**config.mk**
```make
export PLATFORM = asap7
export DESIGN_NAME = mlp_mac_node_seq
export DESIGN_NICKNAME = d
export VERILOG_FILES = /design/src/rtl/mlp_mac_node_seq.sv
export SDC_FILE = /design/constraint.sdc
export NUM_CORES = 1
export LEC_CHECK = 0
export BUFFER_PORTS_ARGS = -buffer_cell BUFx2_ASAP7_75t_R
export CAP_MARGIN = 40
export CELL_PAD_IN_SITES_DETAIL_PLACEMENT = 0
export CELL_PAD_IN_SITES_GLOBAL_PLACEMENT = 1
export CORE_MARGIN = 1.2
export CORE_UTILIZATION = 48
export CORNER = WC
export DETAILED_ROUTE_END_ITERATION = 7
export PLACE_DENSITY = 0.84
export SKIP_CTS_REPAIR_TIMING = 1
export SYNTH_ARGS = -nofsm -noshare
export SYNTH_HDL_FRONTEND = slang
export SYNTH_SLANG_ARGS = --single-unit
export TNS_END_PERCENT = 30
```
**constraint.sdc**
```tcl
# times in ps, capacitances in fF
create_clock -name clk -period 2450 [get_ports clk]
set_input_delay 367.5 -clock clk [delete_from_list [all_inputs] [get_ports clk]]
set_output_delay 367.5 -clock clk [all_outputs]
set_load 5 [all_outputs]
```
**src/rtl/mlp_mac_node_seq.sv**
```systemverilog
// Time-multiplexed two-layer MAC node: out = [ReLU](W2 * ReLU(W1 * x)) on one shared signed MAC.
// Latency: out_valid rises N_IN*N_HID + N_HID*N_OUT + 1 cycles after the input handshake.
// Backpressure: in_ready is high only in IDLE; the result is held in DONE until out_ready is seen.
module mlp_mac_node_seq #(
  parameter int IN_SIZE = 5,
  parameter int N_IN    = 4,
  parameter int N_HID   = 4,
  parameter int N_OUT   = 2,
  parameter int HID_W   = 2*IN_SIZE + $clog2(N_IN),
  parameter int OUT_W   = HID_W + IN_SIZE + $clog2(N_HID)
) (
  input  logic                           clk,
  input  logic                           rst,
  input  logic                           in_valid,
  output logic                           in_ready,
  input  logic [N_IN*IN_SIZE-1:0]        x,
  input  logic [N_IN*N_HID*IN_SIZE-1:0]  w1,
  input  logic [N_HID*N_OUT*IN_SIZE-1:0] w2,
  input  logic                           relu_out_en,
  output logic [N_OUT*OUT_W-1:0]         out,
  output logic                           out_valid,
  input  logic                           out_ready,
  output logic                           busy
);

  localparam int IW = (N_IN  > 1) ? $clog2(N_IN)  : 1;
  localparam int JW = (N_HID > 1) ? $clog2(N_HID) : 1;
  localparam int KW = (N_OUT > 1) ? $clog2(N_OUT) : 1;
  localparam logic [IW-1:0] I_LAST = IW'(N_IN - 1);
  localparam logic [JW-1:0] J_LAST = JW'(N_HID - 1);
  localparam logic [KW-1:0] K_LAST = KW'(N_OUT - 1);

  typedef enum logic [1:0] {IDLE, L1, L2, DONE} state_t;

  state_t state, state_nxt;

  logic [N_IN*IN_SIZE-1:0]        x_r;
  logic [N_IN*N_HID*IN_SIZE-1:0]  w1_r;
  logic [N_HID*N_OUT*IN_SIZE-1:0] w2_r;
  logic                           relu_r;
  logic [IW-1:0]                  i_cnt;
  logic [JW-1:0]                  j_cnt;
  logic [KW-1:0]                  k_cnt;
  logic signed [OUT_W-1:0]        acc;
  logic signed [HID_W-1:0]        hid [N_HID];
  logic [N_OUT*OUT_W-1:0]         out_r;
  logic                           out_valid_r;

  logic signed [IN_SIZE-1:0]      x_e, w1_e, w2_e;
  logic signed [HID_W-1:0]        hid_e;
  logic signed [OUT_W-1:0]        mul_a, mul_b, prod, sum;
  logic signed [HID_W-1:0]        hid_val;
  logic signed [OUT_W-1:0]        out_val;

  logic i_wrap, j_wrap, k_wrap;

  assign i_wrap    = (i_cnt == I_LAST);
  assign j_wrap    = (j_cnt == J_LAST);
  assign k_wrap    = (k_cnt == K_LAST);
  assign in_ready  = (state == IDLE);
  assign busy      = (state == L1) || (state == L2);
  assign out       = out_r;
  assign out_valid = out_valid_r;

  // State register.
  always_ff @(posedge clk) begin
    if (rst) state <= IDLE;
    else     state <= state_nxt;
  end

  // Next-state logic: each layer ends when its outer counter wraps.
  always_comb begin
    state_nxt = state;
    case (state)
      IDLE: if (in_valid)                  state_nxt = L1;
      L1:   if (i_wrap && j_wrap)          state_nxt = L2;
      L2:   if (j_wrap && k_wrap)          state_nxt = DONE;
      DONE: if (out_valid_r && out_ready)  state_nxt = IDLE;
      default:                             state_nxt = IDLE;
    endcase
  end

  // Operand select for the shared multiplier; both layers run at OUT_W so one MAC serves both.
  always_comb begin
    x_e     = x_r[i_cnt*IN_SIZE +: IN_SIZE];
    w1_e    = w1_r[(j_cnt*N_IN + i_cnt)*IN_SIZE +: IN_SIZE];
    w2_e    = w2_r[(k_cnt*N_HID + j_cnt)*IN_SIZE +: IN_SIZE];
    hid_e   = hid[j_cnt];
    mul_a   = (state == L2) ? OUT_W'(hid_e) : OUT_W'(x_e);
    mul_b   = (state == L2) ? OUT_W'(w2_e)  : OUT_W'(w1_e);
    prod    = mul_a * mul_b;
    sum     = acc + prod;
    hid_val = sum[OUT_W-1] ? '0 : sum[HID_W-1:0];
    out_val = (relu_r && sum[OUT_W-1]) ? '0 : sum;
  end

  // Datapath: capture on handshake, accumulate per layer, publish and hold the result in DONE.
  always_ff @(posedge clk) begin
    if (rst) begin
      x_r         <= '0;
      w1_r        <= '0;
      w2_r        <= '0;
      relu_r      <= 1'b0;
      i_cnt       <= '0;
      j_cnt       <= '0;
      k_cnt       <= '0;
      acc         <= '0;
      out_r       <= '0;
      out_valid_r <= 1'b0;
      for (int n = 0; n < N_HID; n++) hid[n] <= '0;
    end else begin
      case (state)
        IDLE: begin
          if (in_valid) begin
            x_r    <= x;
            w1_r   <= w1;
            w2_r   <= w2;
            relu_r <= relu_out_en;
            i_cnt  <= '0;
            j_cnt  <= '0;
            k_cnt  <= '0;
            acc    <= '0;
          end
        end
        L1: begin
          if (i_wrap) begin
            hid[j_cnt] <= hid_val;
            acc        <= '0;
            i_cnt      <= '0;
            j_cnt      <= j_wrap ? '0 : j_cnt + 1'b1;
          end else begin
            acc        <= sum;
            i_cnt      <= i_cnt + 1'b1;
          end
        end
        L2: begin
          if (j_wrap) begin
            out_r[k_cnt*OUT_W +: OUT_W] <= out_val;
            acc   <= '0;
            j_cnt <= '0;
            k_cnt <= k_wrap ? '0 : k_cnt + 1'b1;
          end else begin
            acc   <= sum;
            j_cnt <= j_cnt + 1'b1;
          end
        end
        DONE: begin
          if (!out_valid_r)   out_valid_r <= 1'b1;
          else if (out_ready) out_valid_r <= 1'b0;
        end
        default: ;
      endcase
    end
  end

endmodule
```
**asap7_excerpts/config.mk**
```make
# Excerpt of asap7/config.mk
# A value set with ?= is a default, which the design's own settings replace.
export DONT_USE_CELLS          = *x1p*_ASAP7* *xp*_ASAP7*
export DONT_USE_CELLS          += SDF* ICG*
export PLACE_DENSITY ?= 0.60
export MIN_ROUTING_LAYER       ?= M2
export MIN_CLK_ROUTING_LAYER   ?= M4
export MAX_ROUTING_LAYER       ?= M7
```
**asap7_excerpts/tech.lef**
```lef
# Excerpt of asap7/lef/asap7_tech_1x_201209.lef
LAYER M1
  TYPE ROUTING ;
  DIRECTION VERTICAL ;
  PITCH 0.036 ;
  WIDTH 0.018 ;
END M1
LAYER M2
  TYPE ROUTING ;
  DIRECTION HORIZONTAL ;
  WIDTH 0.018 ;
  PITCH 0.045 0.036 ;
END M2
LAYER M3
  TYPE ROUTING ;
  DIRECTION VERTICAL ;
  PITCH 0.036 ;
  WIDTH 0.018 ;
END M3
LAYER M4
  TYPE ROUTING ;
  DIRECTION HORIZONTAL ;
  PITCH 0.048 ;
  WIDTH 0.024 ;
END M4
LAYER M5
  TYPE ROUTING ;
  DIRECTION VERTICAL ;
  PITCH 0.048 ;
  WIDTH 0.024 ;
END M5
LAYER M6
  TYPE ROUTING ;
  DIRECTION HORIZONTAL ;
  PITCH 0.064 ;
  WIDTH 0.032 ;
END M6
LAYER M7
  TYPE ROUTING ;
  DIRECTION VERTICAL ;
  PITCH 0.064 ;
  WIDTH 0.032 ;
  TYPE ROUTING ;
  DIRECTION VERTICAL ;
END M7
# Excerpt of asap7/lef/asap7sc7p5t_28_R_1x_220121a.lef
SITE asap7sc7p5t
  CLASS CORE ;
  SIZE 0.054 BY 0.270 ;
END asap7sc7p5t
```
**asap7_excerpts/setRC.tcl**
```tcl
# Excerpt of asap7/setRC.tcl
# kohm/um and fF/um, for estimates until the routed wires are extracted.
set_layer_rc -layer M2 -resistance 4.62311E-02 -capacitance 1.84542E-01
set_layer_rc -layer M3 -resistance 3.63251E-02 -capacitance 1.53955E-01
set_layer_rc -layer M4 -resistance 2.03083E-02 -capacitance 1.89434E-01
set_layer_rc -layer M5 -resistance 1.93005E-02 -capacitance 1.71593E-01
set_layer_rc -layer M6 -resistance 1.18619E-02 -capacitance 1.76146E-01
set_layer_rc -layer M7 -resistance 1.25311E-02 -capacitance 1.47030E-01
set_wire_rc -signal -resistance 3.23151E-02 -capacitance 1.73323E-01
set_wire_rc -clock -resistance 5.13971E-02 -capacitance 1.44549E-01
```
**asap7_excerpts/cells.lib**
```liberty
/* An excerpt, not the whole library; the values are those that the flow read. Cells: for some kinds
   of gate, the type with the most instances after synthesis of the first run. It also covers part
   of the worst setup path after synthesis of the first run. Some of that path's arcs have their
   delay table, in full. The other tables are samples, cut to their first index points. Units and
   nominal conditions, the same in each file, are given once. Other cells, attributes and tables are
   omitted. */
/* asap7/lib/NLDM/asap7sc7p5t_INVBUF_RVT_SS_nldm_220122.lib.gz */
library (asap7sc7p5t_INVBUF_RVT_SS_nldm_211120) {
  delay_model : table_lookup;
  capacitive_load_unit (1,ff);
  leakage_power_unit : "1pW";
  time_unit : "1ps";
  voltage_unit : "1V";
  nom_temperature : 100;
  nom_voltage : 0.63;
  operating_conditions (PVT_0P63V_100C) {
    process : 1;
    temperature : 100;
    voltage : 0.63;
  }
  cell (BUFx2_ASAP7_75t_R) {
    area : 0.0729;
    leakage_power () {
      value : 1885.9;
    }
    pin (Y) {
      direction : output;
      function : "A";
      max_capacitance : 92.16;
    }
    pin (A) {
      direction : input;
      capacitance : 0.5065;
    }
  }
  cell (INVx1_ASAP7_75t_R) {
    area : 0.04374;
    leakage_power () {
      value : 707.158;
    }
    pin (Y) {
      direction : output;
      function : "!A";
      max_capacitance : 46.08;
    }
    pin (A) {
      direction : input;
      capacitance : 0.578766;
    }
  }
}
/* asap7/lib/NLDM/asap7sc7p5t_SEQ_RVT_SS_nldm_220123.lib */
library (asap7sc7p5t_SEQ_RVT_SS_nldm_220123) {
  power_lut_template (passive_power_template_7x1) {
    variable_1 : input_transition_time;
  }
  cell (DFFHQNx1_ASAP7_75t_R) {
    area : 0.2916;
    leakage_power () {
      value : 3148.24;
    }
    pin (QN) {
      direction : output;
      function : "IQN";
      max_capacitance : 46.08;
    }
    pin (CLK) {
      direction : input;
      capacitance : 0.446638;
      internal_power () {
        when : "(!D * !QN)";
        fall_power (passive_power_template_7x1) {
          index_1 ("5, 10");
          values ( \
            "0.451302, 0.449199" \
          );
        }
      }
    }
    pin (D) {
      direction : input;
      capacitance : 0.524726;
    }
    ff (IQN,IQNN) {
      clocked_on : "CLK";
      next_state : "!D";
    }
  }
}
/* asap7/lib/NLDM/asap7sc7p5t_SIMPLE_RVT_SS_nldm_211120.lib.gz */
library (asap7sc7p5t_SIMPLE_RVT_SS_nldm_211120) {
  lu_table_template (delay_template_7x7_x1) {
    variable_1 : input_net_transition;
    variable_2 : total_output_net_capacitance;
  }
  cell (NAND2x1_ASAP7_75t_R) {
    area : 0.08748;
    pin (Y) {
      direction : output;
      function : "(!A) + (!B)";
      max_capacitance : 46.08;
      timing () {
        related_pin : "A";
        timing_sense : negative_unate;
        timing_type : combinational;
        cell_fall (delay_template_7x7_x1) {
          index_1 ("5, 10, 20, 40, 80, 160, 320");
          index_2 ("0.72, 1.44, 2.88, 5.76, 11.52, 23.04, 46.08");
          values ( \
            "10.402, 13.6025, 19.934, 32.554, 57.7606, 108.158, 208.919", \
            "12.0322, 15.2586, 21.6163, 34.2424, 59.4611, 109.865, 210.637", \
            "14.6827, 18.1063, 24.5065, 37.1576, 62.3612, 112.783, 213.525", \
            "18.3263, 22.4295, 29.7093, 42.6, 67.7948, 118.3, 218.948", \
            "23.3257, 28.7459, 37.6811, 52.6073, 78.271, 128.941, 229.611", \
            "28.8695, 36.6375, 48.7152, 67.6634, 98.083, 150.588, 250.867", \
            "33.6787, 45.0014, 62.3365, 88.6727, 127.749, 188.975, 294.827" \
          );
        }
      }
    }
    pin (A) {
      direction : input;
      capacitance : 0.924899;
    }
    pin (B) {
      direction : input;
      capacitance : 0.924444;
    }
  }
  cell (OR3x1_ASAP7_75t_R) {
    area : 0.08748;
    pin (Y) {
      direction : output;
      function : "(A) + (B) + (C)";
      max_capacitance : 46.08;
      timing () {
        related_pin : "C";
        timing_sense : positive_unate;
        timing_type : combinational;
        cell_fall (delay_template_7x7_x1) {
          index_1 ("5, 10, 20, 40, 80, 160, 320");
          index_2 ("0.72, 1.44, 2.88, 5.76, 11.52, 23.04, 46.08");
          values ( \
            "43.1336, 48.6578, 57.6897, 73.1781, 101.795, 157.706, 269.092", \
            "44.2832, 49.8127, 58.8612, 74.3498, 102.966, 158.86, 270.26", \
            "46.2898, 51.8108, 60.8392, 76.32, 104.954, 160.882, 272.265", \
            "49.9615, 55.4759, 64.4735, 79.9924, 108.598, 164.506, 275.89", \
            "55.8616, 61.5917, 70.8082, 86.4769, 115.17, 171.063, 282.463", \
            "63.9555, 70.0792, 79.7669, 95.8531, 124.937, 181.136, 292.48", \
            "75.9836, 82.5547, 92.858, 109.67, 139.301, 195.703, 307.468" \
          );
        }
      }
    }
    pin (A) {
      direction : input;
      capacitance : 0.549179;
    }
    pin (B) {
      direction : input;
      capacitance : 0.510903;
    }
    pin (C) {
      direction : input;
      capacitance : 0.511424;
    }
  }
}
```
## Yosys cells after proc, flatten, opt, wreduce, memory -nomap -nowiden

Memory sizes are Yosys's and may differ from the RTL's. A register that Yosys moved wholly into a read port is not among the register bits.
Index checks and enable logic that the tools add are counted.

| storage, ports and cells | value |
|---|---|
| register bits | 206 |
| bits in writable memories | 48 |
| output and inout bits | 41 |
| word-level logic and storage cells | 94 |
| memories | 1 |

Memories:

| memory | depth | width | read ports | clocked after memory_dff | write ports | RTL line | text |
|---|---|---|---|---|---|---|---|
| hid | 4 | 12 | 1 | 1 | 4 | 45 | `logic signed [HID_W-1:0] hid [N_HID];` |

| operators by class | value |
|---|---|
| add/subtract/negate cells | 7 |
| $mul | 5 |
| equal/unequal tests | 11 |
| shifts and indexed selects | 5 |
| mux-type cells | 37 |
| reductions and logical operators | 17 |

Operator list:

| kind | number |
|---|---|
| two-way mux 19 bit | 6 |
| variable part select 80 x 9 -> 5 bit | 1 |
| one-hot mux 19 bit (3 select lines) | 1 |
| variable part select 40 x 8 -> 5 bit | 1 |
| bitwise mux 38 bit | 1 |
| variable shift 19 x 34 -> 38 bit (first input constant) | 1 |
| variable part select 19 x 34 -> 38 bit | 1 |
| negation 6 -> 34 bit | 1 |
| two-way mux 12 bit | 2 |
| two-way mux 2 bit | 11 |
| variable part select 20 x 6 -> 5 bit | 1 |
| adder 19 bit | 1 |
| multiplier 19 x 19 -> 19 bit | 1 |
| two-way mux 1 bit | 12 |
| OR reduction 12 bit | 1 |
| inequality test 2 bit (second input constant) | 5 |
| equality test 2 bit (second input constant) | 4 |
| multiplier 5 x 3 -> 8 bit (second input constant) | 1 |
| one-hot mux 2 bit (4 select lines) | 1 |
| AND reduction 2 bit | 4 |
| multiplier 4 x 3 -> 7 bit (second input constant) | 1 |
| multiplier 1 x 5 -> 6 bit (second input constant) | 1 |
| one-hot mux 2 bit (3 select lines) | 1 |
| AND reduction 3 bit | 2 |
| 15 further kinds | 20 |

## Longest topological paths before layout

Gate-level depths: netlist of the first run.

| depth | value |
|---|---|
| word-level depth | 10 |
| mapped depth | 42 |
| gate-level depth less buffers | 34 |

## Least setup slack after synthesis of the first run

OpenSTA, ideal clock, no wires.

| timing | value |
|---|---|
| path type | register to register |
| start point | register j_cnt[0] |
| end point | memory hid[1][1] (netlist name) |
| setup time | 27.3 ps |
| arrival | 1,848.8 ps |
| setup slack | 573.9 ps |
| stages on the path, launching flop included | 39 |
| buffers on the path | 7 |
| period minus slack after synthesis | 1,876.1 ps |
| path through | DFFHQNx1 > BUFx3 > BUFx2 > BUFx3 > NAND2x1 > OA211x2 > OR3x1 > AO21x1 > OA31x2 > BUFx2 > AND2x2 > FAx1 > INVx1 > XNOR2x2 > FAx1 > FAx1 > INVx1 > FAx1 > (+3 left out) > FAx1 > INVx1 > FAx1 > MAJx2 > MAJx2 > MAJx2 > MAJx2 > OA21x2 > OA21x2 > AO21x1 > MAJx2 > MAJx2 > XOR2x2 > AND2x4 > BUFx12f > BUFx12f > AO32x1 > BUFx3 |

RTL lines:

| what | RTL line | text |
|---|---|---|
| start, declared | 42 | `logic [JW-1:0] j_cnt;` |
| start signal, assigned | 130 | `j_cnt <= j_wrap ? '0 : j_cnt + 1'b1;` |
| start signal, assigned | 144 | `j_cnt <= j_cnt + 1'b1;` |
| end, declared | 45 |  |

## The excerpt's cells in the synthesized netlist of the first run

Instances and area:

| cell type | number | area (um2) |
|---|---|---|
| BUFx2 | 293 | 21.360 |
| INVx1 | 276 | 12.072 |
| DFFHQNx1 | 256 | 74.650 |
| NAND2x1 | 202 | 17.671 |
| OR3x1 | 13 | 1.137 |
| types not in the excerpt (34) | 1,062 | 130.695 |
| all cells | 2,102 | 257.585 |

## Worst setup path after synthesis of the first run, arc by arc

OpenSTA, ideal clock, no wires.

| launch | value |
|---|---|
| path type | register to register |
| launch clock arrival | 0.0 ps |

Arcs:

| cell type | arc | transitions | input transition (ps) | load (fF) | cell delay (ps) |
|---|---|---|---|---|---|
| DFFHQNx1 | CLK -> QN | rise -> rise | 0.0 | 2.18 | 81.2 |
| BUFx3 | A -> Y | rise -> rise | 49.3 | 6.25 | 47.7 |
| BUFx2 | A -> Y | rise -> rise | 36.3 | 5.65 | 50.0 |
| BUFx3 | A -> Y | rise -> rise | 45.7 | 6.16 | 46.6 |
| NAND2x1 | A -> Y | rise -> fall | 35.8 | 0.36 | 15.6 |
| OA211x2 | B -> Y | fall -> fall | 16.9 | 0.51 | 52.6 |
| OR3x1 | C -> Y | fall -> fall | 19.7 | 0.53 | 44.8 |
| AO21x1 | A2 -> Y | fall -> fall | 17.1 | 0.46 | 30.2 |
| OA31x2 | B1 -> Y | fall -> fall | 13.1 | 4.19 | 53.9 |
| BUFx2 | A -> Y | fall -> fall | 33.8 | 8.66 | 57.6 |
| AND2x2 | A -> Y | fall -> fall | 49.6 | 1.84 | 46.6 |
| FAx1 | B -> CON | fall -> rise | 22.5 | 0.58 | 34.1 |
| (+18 left out) | n/a | n/a | n/a | n/a | n/a |
| MAJx2 | C -> Y | fall -> fall | 17.9 | 1.32 | 44.5 |
| OA21x2 | A2 -> Y | fall -> fall | 20.9 | 1.04 | 39.1 |
| OA21x2 | A1 -> Y | fall -> fall | 15.9 | 0.53 | 35.6 |
| AO21x1 | B -> Y | fall -> fall | 13.3 | 1.78 | 39.9 |
| MAJx2 | C -> Y | fall -> fall | 27.3 | 0.88 | 45.4 |
| MAJx2 | C -> Y | fall -> fall | 18.0 | 1.75 | 46.2 |
| XOR2x2 | A -> Y | fall -> rise | 21.4 | 4.37 | 64.3 |
| AND2x4 | A -> Y | rise -> rise | 39.9 | 3.63 | 37.6 |
| BUFx12f | A -> Y | rise -> rise | 21.2 | 6.06 | 27.0 |
| BUFx12f | A -> Y | rise -> rise | 14.5 | 3.83 | 23.1 |
| AO32x1 | A2 -> Y | rise -> rise | 11.6 | 0.59 | 33.4 |
| BUFx3 | A -> Y | rise -> rise | 20.1 | 0.52 | 24.8 |

| end of the path | value |
|---|---|
| arrival | 1,848.8 ps |
| data required time | 2,422.7 ps |
| setup slack | 573.9 ps |

==> summary.txt, run 1 <==
Status
  – Outcome: completed

Finish
  – FILL cells: 2675
  – Fin util: 49.1%
  – Area of the multi-input gates: about 150 sq um
  – Share of cells above drive strength 1: a little over 40%
  – Area Overhead vs Synth: 1.14%
  – Flip-flop and latch area: roughly 75 sq um
  – Antenna Cells: 0
  – Filler-free cell count of the finished design: about 2200
  – Final nets: 2258

Global routing
  – Grt ovf: 0
  – First-pass GRT wire length: 8190 um
  – Overall routing resource usage: approximately 9.7%
  – Pin count of the biggest net entering global routing: about 150
  – Vias in the first global route: 15035

Yosys
  – Leading area contributor after synthesis: DFFHQNx1
  – Synth top area cells: DFFHQNx1, OA211x2, FAx1
  – Cell area after synthesis: approximately 260 sq um
  – Avg Cell Area, Syn: 0.123 sq um
  – Flops & latches, synth: about 260
  – Post-synth top area share: 29.0%
  – Post-Syn Instances: 2102
  – Unique cell type count in the Yosys netlist: 39
  – Ys async rst share: 0%
  – Sequential fraction of the synthesis area: between 20 and 30%
  – Dominant synthesized flop cell: DFFHQNx1
  – Yosys warns: 1
  – Synth top cells by count: BUFx2, INVx1, DFFHQNx1
  – Cell with the most instances after synthesis: BUFx2
  – Syn_nets: between 2000 and 2500

Floorplan
  – Die height: 25.6 um
  – Rows: 85
  – Initial Util: between 40% and 50%
  – # IOs: 186
  – Die width: between 20 and 30 um
  – Die area: 654 sq um
  – Core area: 530 sq um

Critical path
  – CP delay by family, top: adder cells
  – Slowest-stage cell, CP: FAx1
  – Number of cells on the critical path: 27
  – Crit Path Max Fanout: 48
  – Worst R2R Start: i_cnt[0]$_SDFFE_PP0P_
  – Worst setup path end: hid[1][2]$_SDFFCE_PN0P_
  – Critical Path Start: i_cnt[0]$_SDFFE_PP0P_
  – Critical path launch point type: flip-flop
  – Critical path buffers and inverters: 5
  – Crit. End Element: flip-flop
  – Most used cell, CP: FAx1
  – Worst Path Required: 2547 ps
  – Reg2reg end: hid[1][2]$_SDFFCE_PN0P_
  – Reg2reg path depth: 27
  – WS Path Type: flip-flop to flip-flop
  – Setup slack, reg-to-reg: 269 ps
  – Worst Path Arrival: 2278 ps
  – Crit path largest cell delay: 200 ps

Routing
  – Post-Route WL: 5340 um
  – Routed wl M3: ~2600 um
  – Vias/cell: 7.66
  – Pre-Repair DR Iteration Count: 4
  – M4 wire length: approximately 600 um
  – Via count: approximately 17000
  – Antenna-violating nets left: 0
  – # DRC: 0
  – Initial drt markers: 478
  – Wirelength per Cell: 2.44 um
  – Wire length on M2: between 2000 and 2500 um

Clocking
  – Worst-path clk slew: 25 ps
  – Worst skew pair latency: 126 ps
  – CTS max path bufs: 3
  – CTS Root Cell: BUFx8
  – TritonCTS buffer count: 17
  – Num Clock Sinks: 256
  – CTS H-tree depth: 1
  – CTS tree: done

Timing
  – Period utilization: roughly 89%
  – Slew margin rel.: 13.4%
  – Final setup violation count: 0
  – Final setup TNS: 0 ps
  – Fmax: 459 MHz
  – Final hold viol count: 0
  – Post-route minimum period: 2181 ps
  – Fin. max-slew vios: 0
  – WHS: 94.6 ps
  – Worst slew pin tran: between 200 and 300 ps
  – Clock skew: between 10 and 15 ps
  – RSZ-0062 raised after global routing: no

Placement
  – HPWL after DPL: 4050 um
  – Port buffer count: between 150 and 200
  – Placed Cells: between 2000 and 2500
  – GP Congestion: 0.593

Worst hold path
  – Hold Crit Class: flip-flop to flip-flop

Job
  – Max capacitance violation total: 0
worst min path at each step:
stage	from	endpoint	slack (ps)	depth (start not counted)
after global routing	hid[1][8]$_SDFFCE_PN0P_	hid[1][8]$_SDFFCE_PN0P_	97	2
final	hid[1][6]$_SDFFCE_PN0P_	hid[1][6]$_SDFFCE_PN0P_	95	2
after detailed placement	hid[1][4]$_SDFFCE_PN0P_	hid[1][4]$_SDFFCE_PN0P_	95	2
after floorplan	hid[3][0]$_DFFE_PP_	hid[3][0]$_DFFE_PP_	96	2
after CTS	hid[1][5]$_SDFFCE_PN0P_	hid[1][5]$_SDFFCE_PN0P_	94	2
after global placement	hid[1][4]$_SDFFCE_PN0P_	hid[1][4]$_SDFFCE_PN0P_	94	2
per-layer routing:
| layer | vias to the layer above | global-route usage [%] |
|---|---|---|
| M1 | 6273 | - |
| M2 | 9307 | 23.5 |
| M3 | 1021 | 19.5 |
| M4 | 120 | 2.75 |
| M5 | 2 | 1.24 |
| M6 | 0 | 0 |
| M7 | - | 0 |
area by class of cell:
type | count | share of cell area, %
Multi-Input combinational cell | 1245 | 55.8
Clock inverter | 7 | 0.498
Inverter | 277 | 4.69
Sequential cell | 256 | 28.7
Timing Repair Buffer | 206 | 6.02
Tap cell | 170 | 1.90
Clock buffer | 23 | 2.39
layout by cell type (no fill, tap or decap), drive strengths merged:
cell / count
XNOR2: 77
AO31: 12
NAND3: 2
OA21: 67
AOI211: 14
FA: 110
MAJ: 22
XOR2: 36
AOI21: 13
AO32: 40
AND3: 31
OR3: 13
AO221: 5
NAND2: 202
BUF: 229
NOR2: 60
OR4: 4
AO21: 135
NOR3: 1
OA211: 222
OR2: 22
AND2: 123
OAI22: 12
OAI21: 4
OA22: 5
AO22: 8
DFFHQN: 256
INV: 282
CKINVDC: 2
AOI22: 4
OA31: 1
flip-flops by register name (all words and copies together), names as in the netlist, named ones only:
name and count:
k_cnt 1, j_cnt 2, state 2, out_valid 1, w1_r 80, w2_r 40, out 38, relu_r 1
i_cnt 2, hid 48, acc 19, x_r 20
worst min-delay path: cells and delay by family (launching register included):
family	cells	cell delay (ps)
buf+inv	1	14
compound gates	1	30
flops	1	72
metrics by stage:
step | worst slack, ps | cell area (sq um)
floorplan | 574 | 258
finish | 269 | 261
detailed placement | 284 | 253
CTS | 277 | 260
global placement | 310 | 253
global route | 167 | 261
cells by family after synthesis:
family	count (synthesis)	share of synthesized area, %
DFF	256	29.0
buffers and inverters	601	14.5
AOI/OAI and AO/OA	542	23.9
xor gates and xnor gates	113	7.08
adders and majority gates	132	9.84
and+or+nand+nor	458	15.7
Power of run 1 is not shown: default switching activity piles up to over one toggle a cycle in this logic, so the estimate is an artifact.
==> run 2, diff against run 1 <==
BUFFER_PORTS_ARGS = -buffer_cell BUFx3_ASAP7_75t_R   (was -buffer_cell BUFx2_ASAP7_75t_R)
==> summary.txt, run 2 (synthesis gave the netlist of run 1 again) <==
Finish
  – FILL cells: 2696
  – Fin util: 49.6%
  – Largest register FFs: 80
  – Largest register by flop count: w1_r
  – Area Overhead vs Synth: 2.11%
  – Flip-flop and latch area: roughly 75 sq um
  – Share of cells above drive strength 1: 40.8%
  – Commonest non-fill, non-tap cell in the layout: INVx1
  – Antenna Cells: 0
  – Final nets: between 2000 and 2500
  – Most frequent cells in the layout: INVx1, DFFHQNx1, OA211x2
  – Area of the multi-input gates: 145 sq um
  – Largest regs: w1_r (80), hid (48), w2_r (40)

Routing
  – Pre-Repair DR Iteration Count: 4
  – Wirelength per Cell: 2.43 um
  – Post-Route WL: 5310 um
  – Routed wl M3: roughly 2600 um
  – Initial drt markers: approximately 590
  – Antenna-violating nets left: 0
  – Wire length on M2: 2080 um
  – # DRC: 0
  – M4 wire length: 485 um
  – Vias/cell: ~7.6
  – Via count: between 15000 and 20000

Timing
  – Worst slew pin tran: ~280 ps
  – RSZ-0062 raised after global routing: no
  – Fmax: 461 MHz
  – Final setup TNS: 0 ps
  – Final hold viol count: 0
  – Clock skew: 13.7 ps
  – Period utilization: around 89%
  – Post-route minimum period: 2170 ps
  – Slew margin rel.: 13.6%
  – Fin. max-slew vios: 0
  – Final setup violation count: 0

Floorplan
  – Die height: 25.6 um
  – Die area: 654 sq um
  – Core area: 530 sq um
  – Initial Util: 48.6%
  – Rows: 85
  – # IOs: 186
  – Die width: 25.6 um

Critical path
  – CP delay by family, top: adder cells
  – Slowest-stage cell, CP: FAx1
  – Reg2reg path depth: 25
  – Reg2reg end: hid[0][0]$_SDFFCE_PN0P_
  – Crit path largest cell delay: ~230 ps
  – Critical path launch point type: flip-flop
  – WS Path Type: flip-flop to flip-flop
  – Critical path buffers and inverters: 4
  – Worst Path Required: 2551 ps
  – Worst Path Arrival: 2270 ps
  – Setup slack, reg-to-reg: 280 ps
  – Most used cell, CP: FAx1
  – Crit Path Max Fanout: 48
  – Crit. End Element: flip-flop
  – Worst R2R Start: j_cnt[0]$_SDFFE_PP0P_

Global routing
  – Vias in the first global route: between 15000 and 20000
  – Pin count of the biggest net entering global routing: 152
  – Overall routing resource usage: 9.70%
  – Grt ovf: 0
  – First-pass GRT wire length: around 8000 um

Status
  – Outcome: completed

Placement
  – GP Congestion: 0.565
  – HPWL after DPL: 4020 um
  – Port buffer count: 185

Worst hold path
  – Hold Startpoint: hid[1][11]$_SDFFCE_PN0P_
  – WHS Endpoint: hid[1][11]$_SDFFCE_PN0P_
  – WHS Path Cells: 2
  – Hold Crit Class: flip-flop to flip-flop

Clocking
  – Worst skew pair latency: approximately 130 ps
  – CTS max path bufs: 3
  – CTS H-tree depth: 1
  – Num Clock Sinks: 256
  – CTS tree: done
  – TritonCTS buffer count: 17
  – Worst-path clk slew: between 20 and 25 ps
  – CTS Root Cell: BUFx8

Job
  – Max capacitance violation total: 0
[run 2: cell types whose count changed in the layout (fill, tap and decap cells not counted), sizes merged]
cell	previous run	this run
BUF	229	232
CKINVDC	2	3
INV	282	279
[run 2: worst max path at each step]
stage	endpoint	start	depth (start not counted)	slack, ps
detailed placement	hid[0][2]$_SDFFCE_PN0P_	j_cnt[0]$_SDFFE_PP0P_	25	299
CTS	hid[1][2]$_SDFFCE_PN0P_	j_cnt[0]$_SDFFE_PP0P_	25	299
global placement	hid[1][2]$_SDFFCE_PN0P_	j_cnt[0]$_SDFFE_PP0P_	25	328
floorplan	hid[1][1]$_SDFFCE_PN0P_	j_cnt[0]$_SDFFE_PP0P_	38	574
finish	hid[0][0]$_SDFFCE_PN0P_	j_cnt[0]$_SDFFE_PP0P_	25	280
global route	hid[0][0]$_SDFFCE_PN0P_	j_cnt[0]$_SDFFE_PP0P_	25	187
[run 2: layout make-up]
class / instances / share of cell area [%]
Inverter: 277 / 4.65
Clock buffer: 25 / 2.31
Multi-Input combinational cell: 1245 / 55.3
Clock inverter: 5 / 0.460
Timing Repair Buffer: 207 / 6.99
Sequential cell: 256 / 28.4
Tap cell: 170 / 1.88
[run 2: metrics by stage]
| step | instance area (sq um) | hold slack [ps] | worst slack, ps | std cells |
|---|---|---|---|---|
| CTS | 263 | 94.7 | 299 | 2184 |
| finish | 263 | 94.5 | 280 | 2185 |
| global placement | 255 | 93.8 | 328 | 2154 |
| floorplan | 258 | 96.4 | 574 | 2102 |
| detailed placement | 255 | 94.5 | 299 | 2154 |
| global route | 263 | 96.7 | 187 | 2185 |
[run 2: tightest hold or removal path: cells and delay by family (launching register included)]
family,cells,cell delay (ps)
buffers and inverters,1,14
AOI/OAI and AO/OA,1,29
DFF,1,72
[run 2: layer usage]
metal / share of wire [%] / vias to the layer above / track usage [%]
M1: - / 6273 / -
M2: 39 / 9335 / 23.4
M7: 0 / - / 0
M5: 2.0 / 0 / 1.26
M6: 0 / 0 / 0
M4: 9.1 / 113 / 2.19
M3: 50 / 943 / 20.1
Power of run 2 is left out for the same reason.
